$ cat src/rtl/port_arbiter_pkg.sv
// Shared router constants: requester bit order, port count and grant watchdog limit.
// Imported by the output-port arbiter and the output controller.
package port_arbiter_pkg;

  localparam int ROUTER_N_REQ    = 5;
  localparam int ROUTER_WDOG_MAX = 3;

  typedef enum logic [2:0] {
    REQ_PE = 3'd0,
    REQ_S  = 3'd1,
    REQ_N  = 3'd2,
    REQ_E  = 3'd3,
    REQ_W  = 3'd4
  } req_idx_e;

  // Round-robin successor of a granted index.
  function automatic int rr_next(input int idx, input int n);
    return (idx + 1 >= n) ? 0 : idx + 1;
  endfunction

endpackage

$ cat src/rtl/port_arbiter_rr_pick.sv
// Round-robin pick: first set req bit at or above ptr, wrapping to bit 0.
// Purely combinational; returns a one-hot grant and its index.
module rr_pick #(
  parameter int N  = 5,
  parameter int PW = 3
) (
  input  logic [N-1:0]  req,
  input  logic [PW-1:0] ptr,
  output logic [N-1:0]  gnt,
  output logic [PW-1:0] idx
);

  always_comb begin
    logic          found;
    int            jj;
    logic [PW-1:0] j;
    gnt   = '0;
    idx   = '0;
    found = 1'b0;
    jj    = 0;
    j     = '0;
    for (int i = 0; i < N; i++) begin
      jj = int'(ptr) + i;
      if (jj >= N) jj = jj - N;
      j = jj[PW-1:0];
      if (!found && req[j]) begin
        found  = 1'b1;
        gnt[j] = 1'b1;
        idx    = j;
      end
    end
  end

endmodule

$ cat src/rtl/port_arbiter.sv
// Output-port arbiter with independent even/odd channels: comb one-hot grant, one grant
// outstanding per channel until its clear returns on the opposite polarity; watchdog + sticky err.
module port_arbiter
  import port_arbiter_pkg::*;
#(
  parameter int N_REQ    = ROUTER_N_REQ,
  parameter int WDOG_MAX = ROUTER_WDOG_MAX
) (
  input  logic             clk,
  input  logic             reset,
  input  logic             polarity,
  input  logic [N_REQ-1:0] req,
  input  logic             out_empty,
  input  logic [N_REQ-1:0] clear_in,
  output logic [N_REQ-1:0] grant,
  output logic             busy_even,
  output logic             busy_odd,
  output logic             err
);

  localparam int PW = $clog2(N_REQ);
  localparam int WW = $clog2(WDOG_MAX + 1);
  localparam logic [WW-1:0] WD_MAX  = WW'(WDOG_MAX);
  localparam logic [WW-1:0] WD_LAST = WW'(WDOG_MAX - 1);

  logic [PW-1:0]    ptr_q   [2];
  logic [PW-1:0]    ptr_d   [2];
  logic [1:0]       pend_q, pend_d;
  logic [N_REQ-1:0] lastg_q [2];
  logic [N_REQ-1:0] lastg_d [2];
  logic [WW-1:0]    wd_q    [2];
  logic [WW-1:0]    wd_d    [2];
  logic             err_q, err_d;

  logic             cur, oth;
  logic [1:0]       ack;
  logic             grant_en;
  logic [N_REQ-1:0] pick_gnt;
  logic [PW-1:0]    pick_idx;

  assign cur = polarity;
  assign oth = ~polarity;

  rr_pick #(
    .N  (N_REQ),
    .PW (PW)
  ) u_rr_pick (
    .req (req),
    .ptr (ptr_q[cur]),
    .gnt (pick_gnt),
    .idx (pick_idx)
  );

  assign grant_en  = reset && out_empty && !pend_q[cur] && (req != '0);
  assign grant     = grant_en ? pick_gnt : '0;
  assign busy_even = pend_q[0];
  assign busy_odd  = pend_q[1];
  assign err       = err_q;

  always_comb begin
    ptr_d   = ptr_q;
    pend_d  = pend_q;
    lastg_d = lastg_q;
    wd_d    = wd_q;
    err_d   = err_q;
    ack     = '0;

    // A clear always answers the grant made on the previous (opposite) polarity.
    if (clear_in != '0) begin
      if (pend_q[oth] && (clear_in == lastg_q[oth])) begin
        ack[oth]    = 1'b1;
        pend_d[oth] = 1'b0;
        wd_d[oth]   = '0;
      end else begin
        err_d = 1'b1;
      end
    end

    for (int c = 0; c < 2; c++) begin
      if (pend_q[c] && !ack[c]) begin
        if (wd_q[c] != WD_MAX) wd_d[c] = wd_q[c] + WW'(1);
        if (wd_q[c] >= WD_LAST) err_d = 1'b1;
      end
    end

    if (grant_en) begin
      pend_d[cur]  = 1'b1;
      lastg_d[cur] = pick_gnt;
      wd_d[cur]    = '0;
      ptr_d[cur]   = PW'(rr_next(int'(pick_idx), N_REQ));
    end
  end

  always_ff @(posedge clk) begin
    if (!reset) begin
      ptr_q   <= '{default: '0};
      pend_q  <= '0;
      lastg_q <= '{default: '0};
      wd_q    <= '{default: '0};
      err_q   <= 1'b0;
    end else begin
      ptr_q   <= ptr_d;
      pend_q  <= pend_d;
      lastg_q <= lastg_d;
      wd_q    <= wd_d;
      err_q   <= err_d;
    end
  end

endmodule

$ cat config.mk
export PLATFORM = asap7
export DESIGN_NAME = port_arbiter
export DESIGN_NICKNAME = d
export VERILOG_FILES = /design/src/rtl/port_arbiter_pkg.sv /design/src/rtl/port_arbiter_rr_pick.sv /design/src/rtl/port_arbiter.sv
export SDC_FILE = /design/constraint.sdc
export NUM_CORES = 1
export LEC_CHECK = 0
export BUFFER_PORTS_ARGS = -buffer_cell BUFx4_ASAP7_75t_R
export CAP_MARGIN = 20
export CORE_MARGIN = 0.5
export CORE_UTILIZATION = 64
export CORNER = TC
export DETAILED_ROUTE_END_ITERATION = 8
export PLACE_DENSITY = 0.94
export SKIP_CTS_REPAIR_TIMING = 1
export SLEW_MARGIN = 15
export SYNTH_ARGS = -nofsm -noshare
export SYNTH_HDL_FRONTEND = slang
export SYNTH_SLANG_ARGS = --single-unit
$ cat constraint.sdc
# times in ps, capacitances in fF
create_clock -name clk -period 560 [get_ports clk]
set_input_delay 28 -clock clk [delete_from_list [all_inputs] [get_ports clk]]
set_output_delay 28 -clock clk [all_outputs]
set_load 3 [all_outputs]
# Word-level counts from Yosys, hierarchy flattened
# Cells that the tools add are included.
[totals]
reg_bits = 23
latchBits = 0
ram_bits = 0
mem_bits_ro = 0
out_inout_bits = 8
elab_cells = 174
mem_count = 0
[op_classes]
add_sub_neg = 12
mul = 0
n_div = 0
n_lt_le_gt_ge = 26
eq_ne = 3
n_shift = 0
muxes = 83
bitwise = 14
reduce_logical = 28
[op_table]
columns = ["cell", "count"]
rows = [
  ["two-way mux 5 bit", 10],
  ["two-way mux 3 bit", 15],
  ["two-way mux 1 bit", 26],
  ["two-way mux 2 bit", 11],
  ["greater-or-equal comparator 4 x 3 -> 1 bit, second input constant", 5],
  ["< comparator 3 x 4 -> 1 bit, second input constant", 5],
  ["bitwise OR 5 bit", 4],
  ["logical AND 1 bit", 19],
  ["binary-select mux 1 bit (select 3 bit)", 5],
  ["demux 1 bit (select 3 bit)", 5],
  ["greater-or-equal comparator 3 x 1 -> 1 bit, second input constant", 5],
  ["subtractor 3 bit, second input constant", 5],
  ["two-way mux 4 bit", 3],
  ["bitwise mux 10 bit", 1],
  ["nonzero test 5 bit", 2],
  ["adder 3 x 1 -> 4 bit, second input constant", 2],
  ["adder 3 x 2 -> 4 bit, second input constant", 2],
  ["AND 4 bit", 2],
  ["greater-or-equal comparator 2 bit, second input constant", 4],
  ["inverter 4 bit", 2],
  ["zero test 1 bit", 7],
  ["bitwise mux 6 bit", 1],
  ["demux 5 bit (select 1 bit)", 1],
  ["== test 5 bit", 1],
  ["15 further kinds", 23],
]

# Depth between registers and ports, before layout
# Gate-level depths: netlist (run 1).
[logic_depth]
word_depth = 25
ltp_mapped = 11
mapped_depth_nobuf = 9

# Cells and area by module
# Synthesis (run 1) repeated with hierarchy kept, for this count alone.
[unflattened]
cells_unflattened = 277
hier_area_um2 = 32.922
[by_module_without_submodules]
columns = ["mod", "n_inst", "cells_per_inst", "area_per_inst_um2", "seq_area_each_um2"]
rows = [
  ["port_arbiter", 1, 143, 18.502, 6.707],
  ["rr_pick", 1, 134, 14.420, 0.000],
]

# Worst setup path after synthesis (run 1)
# No wires, ideal clock.
[synth_path]
path_type = "reg2out"
start = "register lastg_q[3] (netlist name)"
end = "output grant[1]"
arrival_ps = 372.7
required_ps = 532.0
slack_ps = 159.3
stages_incl_launch_ff = 10
n_path_buf = 0
cell_sequence = "DFFHQNx1 NAND2x1 OA21x2 XNOR2x2 OA221x2 OAI22x1 AND4x1 AO221x1 AO31x2 AND2x2"
[synth_rtl]
columns = ["item", "line_no", "source"]
rows = [
  ["to (decl)", "port_arbiter.sv:15", "output logic [N_REQ-1:0] grant,"],
]

# Final worst setup path (run 1)
[layout_path]
start = "register ptr_q[5] (netlist bit)"
end = "output grant[1]"
[layout_via]
elab_chain_len = 21
[layout_lines]
columns = ["item", "line_no", "source"]
rows = [
  ["from (decl)", "port_arbiter.sv:26", "logic [PW-1:0] ptr_q [2];"],
  ["from (signal assigned)", "port_arbiter.sv:102", "ptr_q <= ptr_d;"],
  ["two-way mux 3 bit (not written as such) (*) (3 in a row)", "port_arbiter.sv:49", ".ptr (ptr_q[cur]),"],
  ["branches (longest 16 deep; another with adder 3 x 1 -> 4 bit)", "-", ""],
  ["two-way mux 5 bit (*)", "port_arbiter_rr_pick.sv:26", "if (!found && req[j]) begin"],
  ["two-way mux 5 bit (*)", "port_arbiter.sv:55", "assign grant = grant_en ? pick_gnt : '0;"],
]
# Mark *: on every way between the ends. The select of a mux whose other input is x is not followed.

==> results of run 1 <==
[cells in the mapped netlist]
master	n
AO21x1_ASAP7_75t_R	27
AND2x2_ASAP7_75t_R	24
DFFHQNx1_ASAP7_75t_R	21
AND3x1_ASAP7_75t_R	19
AND4x1_ASAP7_75t_R	13
BUFx2_ASAP7_75t_R	13
INVx1_ASAP7_75t_R	13
OA21x2_ASAP7_75t_R	12
NAND2x1_ASAP7_75t_R	11
OA211x2_ASAP7_75t_R	11
OR3x1_ASAP7_75t_R	9
XNOR2x2_ASAP7_75t_R	9
AO221x1_ASAP7_75t_R	6
AO32x1_ASAP7_75t_R	6
AOI21x1_ASAP7_75t_R	6
OAI21x1_ASAP7_75t_R	6
OR2x2_ASAP7_75t_R	5
AOI22x1_ASAP7_75t_R	4
NOR2x1_ASAP7_75t_R	4
BUFx3_ASAP7_75t_R	3
OR4x1_ASAP7_75t_R	3
AND5x1_ASAP7_75t_R	2
AO211x2_ASAP7_75t_R	2
BUFx6f_ASAP7_75t_R	2
NOR3x1_ASAP7_75t_R	2
OA31x2_ASAP7_75t_R	2
AND2x4_ASAP7_75t_R	1
AND3x4_ASAP7_75t_R	1
AO21x2_ASAP7_75t_R	1
AO221x2_ASAP7_75t_R	1
AO222x2_ASAP7_75t_R	1
AO31x2_ASAP7_75t_R	1
AOI211x1_ASAP7_75t_R	1
AOI221x1_ASAP7_75t_R	1
INVx2_ASAP7_75t_R	1
INVx3_ASAP7_75t_R	1
MAJx2_ASAP7_75t_R	1
NAND2x2_ASAP7_75t_R	1
OA221x2_ASAP7_75t_R	1
OA22x2_ASAP7_75t_R	1
OAI22x1_ASAP7_75t_R	1
OR5x1_ASAP7_75t_R	1
[cell type report]
type,count,area [um2],share of cell area
inverter,15,0.700,0.0214
clock buffer,4,0.292,0.00890
tap,50,1.46,0.0445
sequential,21,6.14,0.187
multi-input combinational,197,21.6,0.659
timing repair buffer,26,2.58,0.0788
[metal layers]
layer  routed length [um]  part of all wire  track usage  vias to the layer above
M1                      -                 -            -                      963
M2                    220              0.37        0.298                     1270
M3                    302              0.51        0.256                      160
M4                     59              0.10       0.0260                       16
M5                     10             0.017       0.0177                        0
M6                      0                 0            0                        0
M7                      0                 0            0                        -
[registers in the layout, indices dropped and copies added (netlist names)]
name,cells
lastg_q,9
wd_q,4
pend_q,2
err,1
ptr_q,5
[where the power goes]
part	switching [mW]	internal [mW]	total, mW	leakage, nW
Sequential	0.00240	0.0475	0.0499	4.71
Clock	0.0131	0.00731	0.0204	0.273
Combinational	0.0334	0.0294	0.0628	23.9
Total	0.0489	0.0842	0.133	28.9
[cells in the final DEF, fill, tap and decap left out, types with 2 or more instances in the layout]
master and n:
OR3x1_ASAP7_75t_R 9, AND3x1_ASAP7_75t_R 19, AO221x1_ASAP7_75t_R 6, AOI22x1_ASAP7_75t_R 4, BUFx2_ASAP7_75t_R 4, AND5x1_ASAP7_75t_R 2, OR2x2_ASAP7_75t_R 5, AO32x1_ASAP7_75t_R 6
OA31x2_ASAP7_75t_R 2, DFFHQNx1_ASAP7_75t_R 20, OAI21x1_ASAP7_75t_R 6, AO21x1_ASAP7_75t_R 27, AND2x2_ASAP7_75t_R 24, BUFx4_ASAP7_75t_R 21, INVx1_ASAP7_75t_R 13, OR4x1_ASAP7_75t_R 3
XNOR2x2_ASAP7_75t_R 9, OA211x2_ASAP7_75t_R 11, NOR3x1_ASAP7_75t_R 2, NAND2x1_ASAP7_75t_R 11, BUFx3_ASAP7_75t_R 5, AO211x2_ASAP7_75t_R 2, NOR2x1_ASAP7_75t_R 4, AND4x1_ASAP7_75t_R 13
AOI21x1_ASAP7_75t_R 6, OA21x2_ASAP7_75t_R 12
[stage by stage]
step | hold slack, ps | cells
5_1_grt | 14.5 | 313
2_1_floorplan | 60.6 | 251
3_5_place_dp | 64.8 | 306
3_3_place_gp | 62.6 | 306
4_1_cts | 15.0 | 310
6_report | 15.8 | 313
[worst paths after layout]
| check | from | to | slack, ps |
|---|---|---|---|
| max | ptr_q[5] | grant[1] | 15 |
| min | reset | wd_q[3] | 16 |
| max reg2reg | ptr_q[5] | ptr_q[4] | 97 |
| min reg2reg | lastg_q[9] | lastg_q[9] | 64 |
[cell families after synthesis]
family,Yosys count
xor gates and xnor gates,9
adders and majority gates,1
buffers and inverters,33
and+or+nand+nor,96
DFF,21
AOI/OAI and AO/OA,91
==> results.json, run 1 <==
{
  "status": "complete, no violations",
  "synth-simple-area-share": 0.304,
  "setup-violations-final": 0,
  "wire_per_inst_um": 1.89,
  "crit_type": "reg -> out",
  "route.final.wire_length_um": 592,
  "ys_seq_area_frac": 0.205,
  "leakage_power_summed_over_all_cells_nw": 28.9,
  "post_drt_via_cell_ratio": 7.70,
  "detail_route.first_pass.iterations": 4,
  "final_cell_area_um2": 32.7,
  "critical_path_peak_fanout": 13,
  "drt_first_iter_violations": 64,
  "final_core_density": 0.719,
  "fraction_of_post_synthesis_cell_area_in_the_top_cell_type_by_area": 0.205,
  "antenna_violating_nets_post_route": 0,
  "worst-path-buf-inv": 2,
  "period_share": 0.974,
  "die_boundary_width_um": 7.84,
  "h-tree-depth": 1,
  "number_of_ports_placed_on_the_die_boundary": 22,
  "critPathTopFamily": "compound AO/OA/AOI/OAI gates",
  "clock-root-buffer": "BUFx2_ASAP7_75t_R",
  "hold-path-cell-count": 2,
  "highest_clock_rate_mhz": 1830,
  "critPathLaunchType": "flip-flop",
  "grt_setup_unrepaired": "no",
  "final_layout_size_suffix_gt1_frac": 0.411,
  "mappedNetlistArea_um2": 29.9,
  "post_synth_xor_area_fraction": 0.0483,
  "overflow_left_after_global_routing": 0,
  "remaining_drc_errors": 0,
  "timing.setup.tns_ps": 0,
  "maximum_vdd_drop_mv": 1.11,
  "numPortBuffers": 21,
  "number_of_vias_in_the_routed_layout": 2409,
  "ys_seq_elements": 21,
  "p_total_uw": 133,
  "r2r_depth": 9,
  "core-area_um2": 45.6,
  "cts_buffers": 3,
  "grt_util_all_layers": 0.125,
  "fin_hold_viols": 0,
  "core.rowCount": 25,
  "crit_slowest_cell": "DFFHQNx2_ASAP7_75t_R",
  "placed_area_um2": 32.2,
  "filler_cell_count_in_the_final_layout": 237,
  "period_needed_ps": 545,
  "finalClockSkew_ps": 3.46,
  "antenna_cells": 0,
  "combinational_family_with_the_most_area_after_synthesis": "compound AO/OA/AOI/OAI gates",
  "cpPeakStageDelay_ps": 80,
  "drv.max_cap_violation_count": 0,
  "worst_hold_path_type": "in -> reg",
  "post_layout_worst_setup_margin_ps": 14.7,
  "worst_margin_slew_ps": 129,
  "critical_path_depth": 10,
  "clkSlewWorstSetupHoldPaths_ps": 34,
  "endpoint_kind_of_the_worst_setup_timing_path": "output port",
  "synth_area_per_cell_um2": 0.119,
  "ctsLongestPathBuffers": 2,
  "syn-instance-count": 251,
  "dp_hpwl_um": 452,
  "area_delta_synth_final_pct": 9.51,
  "preCtsSetupSlack_ps": 67.9,
  "clock_tree_from_tritoncts": "done",
  "grt_pass1_wl_um": 964,
  "y_dimension_of_the_die_um": 7.84,
  "yosysTopAreaCell": "DFFHQNx1_ASAP7_75t_R",
  "synth-compound-area-share": 0.365,
  "yosysWarnings": 1,
  "worst-endpoint-required_ps": 532,
  "timing.critical_path.arrival_ps": 517,
  "cts_sinks": 21,
  "drv_slew": 0,
  "synth_top_cells_by_area": "DFFHQNx1_ASAP7_75t_R, AO21x1_ASAP7_75t_R, AND2x2_ASAP7_75t_R",
  "timing.max_slew.rel_slack": 0.597,
  "die_area_um2": 61.4,
  "path_cells": "INVx3 > OA21x2 > XNOR2x2 > AO221x1 > AOI21x1 > AND4x1 > AO221x1 > AO31x2 > AND2x2 > BUFx4",
  "cpMostUsedCell": "AO221x1_ASAP7_75t_R",
  "syn-num-nets": 265,
  "first_global_vias": 2192,
  "initial_utilization": 0.656,
  "largest_net_degree_at_the_start_of_global_routing": 24,
  "synth_fa_ha_area_frac": 0.00439,
  "finish.net_count": 278,
  "synth.lib_cells_used.distinct": 42,
  "power-per-cell-area_mw_per_mm2": 4070,
  "gp_routability_congestion": 0.514,
  "clock_latency_ps": 47
}
Power figures use the tool's default switching activity.
==> run 2: changes to the inputs <==
--- a/config.mk
+++ b/config.mk
@@ -5,13 +5,14 @@
 export SDC_FILE = /design/constraint.sdc
 export NUM_CORES = 1
 export LEC_CHECK = 0
-export BUFFER_PORTS_ARGS = -buffer_cell BUFx4_ASAP7_75t_R
+export ABC_AREA = 1
+export BUFFER_PORTS_ARGS = -buffer_cell BUFx2_ASAP7_75t_R
 export CAP_MARGIN = 20
 export CORE_MARGIN = 0.5
-export CORE_UTILIZATION = 64
+export CORE_UTILIZATION = 61
 export CORNER = TC
 export DETAILED_ROUTE_END_ITERATION = 8
-export PLACE_DENSITY = 0.94
+export PLACE_DENSITY = 0.9
 export SKIP_CTS_REPAIR_TIMING = 1
 export SLEW_MARGIN = 15
 export SYNTH_ARGS = -nofsm -noshare
==> constraint.sdc (replaced) <==
# times in ps, capacitances in fF
create_clock -name clk -period 510 [get_ports clk]
set_input_delay 25.5 -clock clk [delete_from_list [all_inputs] [get_ports clk]]
set_output_delay 25.5 -clock clk [all_outputs]
set_load 3 [all_outputs]
==> results.json, run 2 <==
{
  "antenna_cells": 0,
  "fin_hold_viols": 0,
  "syn-num-nets": 321,
  "timing.max_slew.rel_slack": 0.672,
  "number_of_ports_placed_on_the_die_boundary": 22,
  "endpoint_kind_of_the_worst_setup_timing_path": "output port",
  "hold-path-cell-count": 3,
  "drv.max_cap_violation_count": 0,
  "remaining_drc_errors": 0,
  "synth_flop_cell": "DFFHQNx1_ASAP7_75t_R",
  "timing.setup.tns_ps": 0,
  "drt_first_iter_violations": 15,
  "core.rowCount": 28,
  "synth_top_cells_by_area": "DFFHQNx1_ASAP7_75t_R, AOI21x1_ASAP7_75t_R, NOR2x1_ASAP7_75t_R",
  "power_switching_uw": 96.0,
  "ys_seq_area_frac": 0.173,
  "power_switching_share": 0.452,
  "internal_power_uw": 116,
  "crit-reg2reg-launch": "lastg_q[3]",
  "placedCellCount": 382,
  "overflow_left_after_global_routing": 0,
  "grt_pass1_wl_mm": 1.09,
  "post_drt_via_cell_ratio": 6.77,
  "synth_area_per_cell_um2": 0.116,
  "finalClockSkew_ps": 4.78,
  "grt_util_all_layers": 0.110,
  "grt_setup_unrepaired": "yes",
  "worst-endpoint-required_ps": 485,
  "final_layout_size_suffix_gt1_frac": 0.353,
  "crit_type": "reg -> out",
  "preCtsSetupSlack_ps": 25.8,
  "yosysTopAreaCell": "DFFHQNx1_ASAP7_75t_R",
  "die_area_um2": 74.4,
  "mappedNetlistArea_um2": 35.5,
  "worst_hold_path_type": "in -> reg",
  "synth_common_cells": "NOR2x1_ASAP7_75t_R, INVx1_ASAP7_75t_R, NAND2x1_ASAP7_75t_R, AOI21x1_ASAP7_75t_R, OAI21x1_ASAP7_75t_R",
  "cts_buffers": 3,
  "core-area_um2": 57.2,
  "top_register": "lastg_q",
  "area_delta_synth_final_pct": 22.9,
  "initial_utilization": 0.621,
  "clock_latency_ps": 48,
  "clock_tree_from_tritoncts": "done",
  "post_layout_worst_setup_margin_ps": 2.74,
  "synth-async-reset-ratio": 0,
  "regToRegSetupSlack_ps": 72,
  "timing.critical_path.arrival_ps": 482,
  "first_global_vias": 2437,
  "finish.net_count": 397,
  "critPathLaunchType": "flip-flop",
  "ys_seq_elements": 21,
  "clock-root-buffer": "BUFx2_ASAP7_75t_R",
  "route.final.wire_length_um": 777,
  "highest_clock_rate_mhz": 1970,
  "reg_power_frac": 0.255,
  "critical_path_peak_fanout": 7,
  "die_boundary_width_um": 8.63,
  "largest_reg_flops": 9,
  "maximum_vdd_drop_mv": 1.60,
  "largest_net_degree_at_the_start_of_global_routing": 14,
  "h-tree-depth": 1,
  "p_total_uw": 212,
  "dp_hpwl_um": 536,
  "final_cells": 438,
  "wire_per_inst_um": 1.77,
  "y_dimension_of_the_die_um": 8.63,
  "commonest_cells_after_routing_fill_and_taps_aside": "BUFx3_ASAP7_75t_R, INVx1_ASAP7_75t_R, NOR2x1_ASAP7_75t_R",
  "worst_margin_slew_ps": 105,
  "min-delay-start": "reset",
  "largest_registers": "lastg_q (9), ptr_q (5), wd_q (4)",
  "setup-violations-final": 0,
  "finalHoldWorstSlack_ps": 12.9,
  "leakage_power_summed_over_all_cells_nw": 36.6,
  "syn-instance-count": 307,
  "gp_routability_congestion": 0.569,
  "period_needed_ps": 507,
  "pwr-share-clk": 0.109,
  "cts_sinks": 21,
  "status": "complete, no violations",
  "clkSlewWorstSetupHoldPaths_ps": 38,
  "detail_route.first_pass.iterations": 2,
  "ctsLongestPathBuffers": 2,
  "numPortBuffers": 21,
  "number_of_vias_in_the_routed_layout": 2964,
  "antenna_violating_nets_post_route": 0,
  "r2r_depth": 15,
  "synth.most_common_cell": "NOR2x1_ASAP7_75t_R",
  "period_share": 0.995,
  "whs_endpoint": "err",
  "filler_cell_count_in_the_final_layout": 238,
  "logic_gate_share_of_total_power": 0.636,
  "fraction_of_post_synthesis_cell_area_in_the_top_cell_type_by_area": 0.173,
  "final_common_cell": "BUFx3_ASAP7_75t_R",
  "yosysWarnings": 1,
  "worstReg2RegEnd": "lastg_q[3]",
  "drv_slew": 0,
  "power-per-cell-area_mw_per_mm2": 4870,
  "synth.lib_cells_used.distinct": 31
}
-- run 2: changes by cell type in the layout (fill, tap and decap cells not counted), moves of 11 or more --
cell / before / now
OAI21x1_ASAP7_75t_R: 6 / 28
NAND3x1_ASAP7_75t_R: 0 / 11
AND2x2_ASAP7_75t_R: 24 / 12
NOR2x1_ASAP7_75t_R: 4 / 37
AND4x1_ASAP7_75t_R: 13 / 2
AND3x1_ASAP7_75t_R: 19 / 8
INVx1_ASAP7_75t_R: 13 / 40
BUFx3_ASAP7_75t_R: 5 / 56
NOR2x2_ASAP7_75t_R: 0 / 11
NAND2x1_ASAP7_75t_R: 11 / 33
BUFx2_ASAP7_75t_R: 4 / 23
AOI21x1_ASAP7_75t_R: 6 / 31
BUFx4_ASAP7_75t_R: 21 / 0
-- run 2: layout make-up --
| class | instances | area, um2 | area share |
|---|---|---|---|
| Sequential cell | 21 | 6.12 | 0.141 |
| Tap cell | 56 | 1.63 | 0.0375 |
| Timing Repair Buffer | 78 | 6.72 | 0.154 |
| Inverter | 43 | 1.94 | 0.0445 |
| Clock buffer | 4 | 0.292 | 0.00669 |
| Multi-Input combinational cell | 236 | 26.9 | 0.617 |
-- run 2: critical path, stage by stage (launching register included) --
cell and delay [ps]:
DFFHQNx1_ASAP7_75t_R 61, INVx1_ASAP7_75t_R 21, OAI21x1_ASAP7_75t_R 46, BUFx3_ASAP7_75t_R 37, OAI21x1_ASAP7_75t_R 26, NAND3x1_ASAP7_75t_R 25, NAND2x1_ASAP7_75t_R 19, NAND3x2_ASAP7_75t_R 30
NOR2x2_ASAP7_75t_R 29, NAND3x1_ASAP7_75t_R 29, NOR2x1_ASAP7_75t_R 24, INVx1_ASAP7_75t_R 15, NAND2x1_ASAP7_75t_R 14, NAND2x2_ASAP7_75t_R 19, NOR2x2_ASAP7_75t_R 12, BUFx6f_ASAP7_75t_R 22
-- run 2: per-layer routing --
metal	global-route usage	routed length (um)	share of wire
M2	0.283	263	0.34
M3	0.216	421	0.54
M4	0.0175	84	0.11
M5	0.0131	8	0.010
M6	0	0	0
M7	0	0	0
-- run 2: cell families after synthesis --
group | share of synthesized area
buffers and inverters | 0.0764
XOR/XNOR | 0.0316
flip-flops | 0.173
AO/OA/AOI/OAI | 0.287
AND/OR/NAND/NOR | 0.432
-- run 2: worst max path at each step --
stage                    start  endpoint
floorplan           lastg_q[3]  grant[1]
global placement      polarity  grant[2]
detailed placement    polarity  grant[1]
CTS                 lastg_q[3]  grant[1]
global route          ptr_q[5]  grant[3]
finish                ptr_q[5]  grant[3]
-- run 2: stage by stage --
stage | cell area (um2) | utilization
2_1_floorplan | 35.5 | -
3_3_place_gp | 38.3 | 0.670
3_5_place_dp | 38.3 | 0.670
4_1_cts | 38.6 | 0.675
5_1_grt | 43.6 | 0.763
6_report | 43.6 | 0.763
-- run 2: power groups by stage --
stage / Combinational [mW] / Sequential [mW] / Clock, mW
final: 0.135 / 0.0541 / 0.0232
after global routing: 0.140 / 0.0543 / 0.0239
after CTS: 0.104 / 0.0541 / 0.0230
after detailed placement: 0.104 / 0.0563 / 0
after global placement: 0.103 / 0.0562 / 0
after floorplan: 0.0919 / 0.0560 / 0
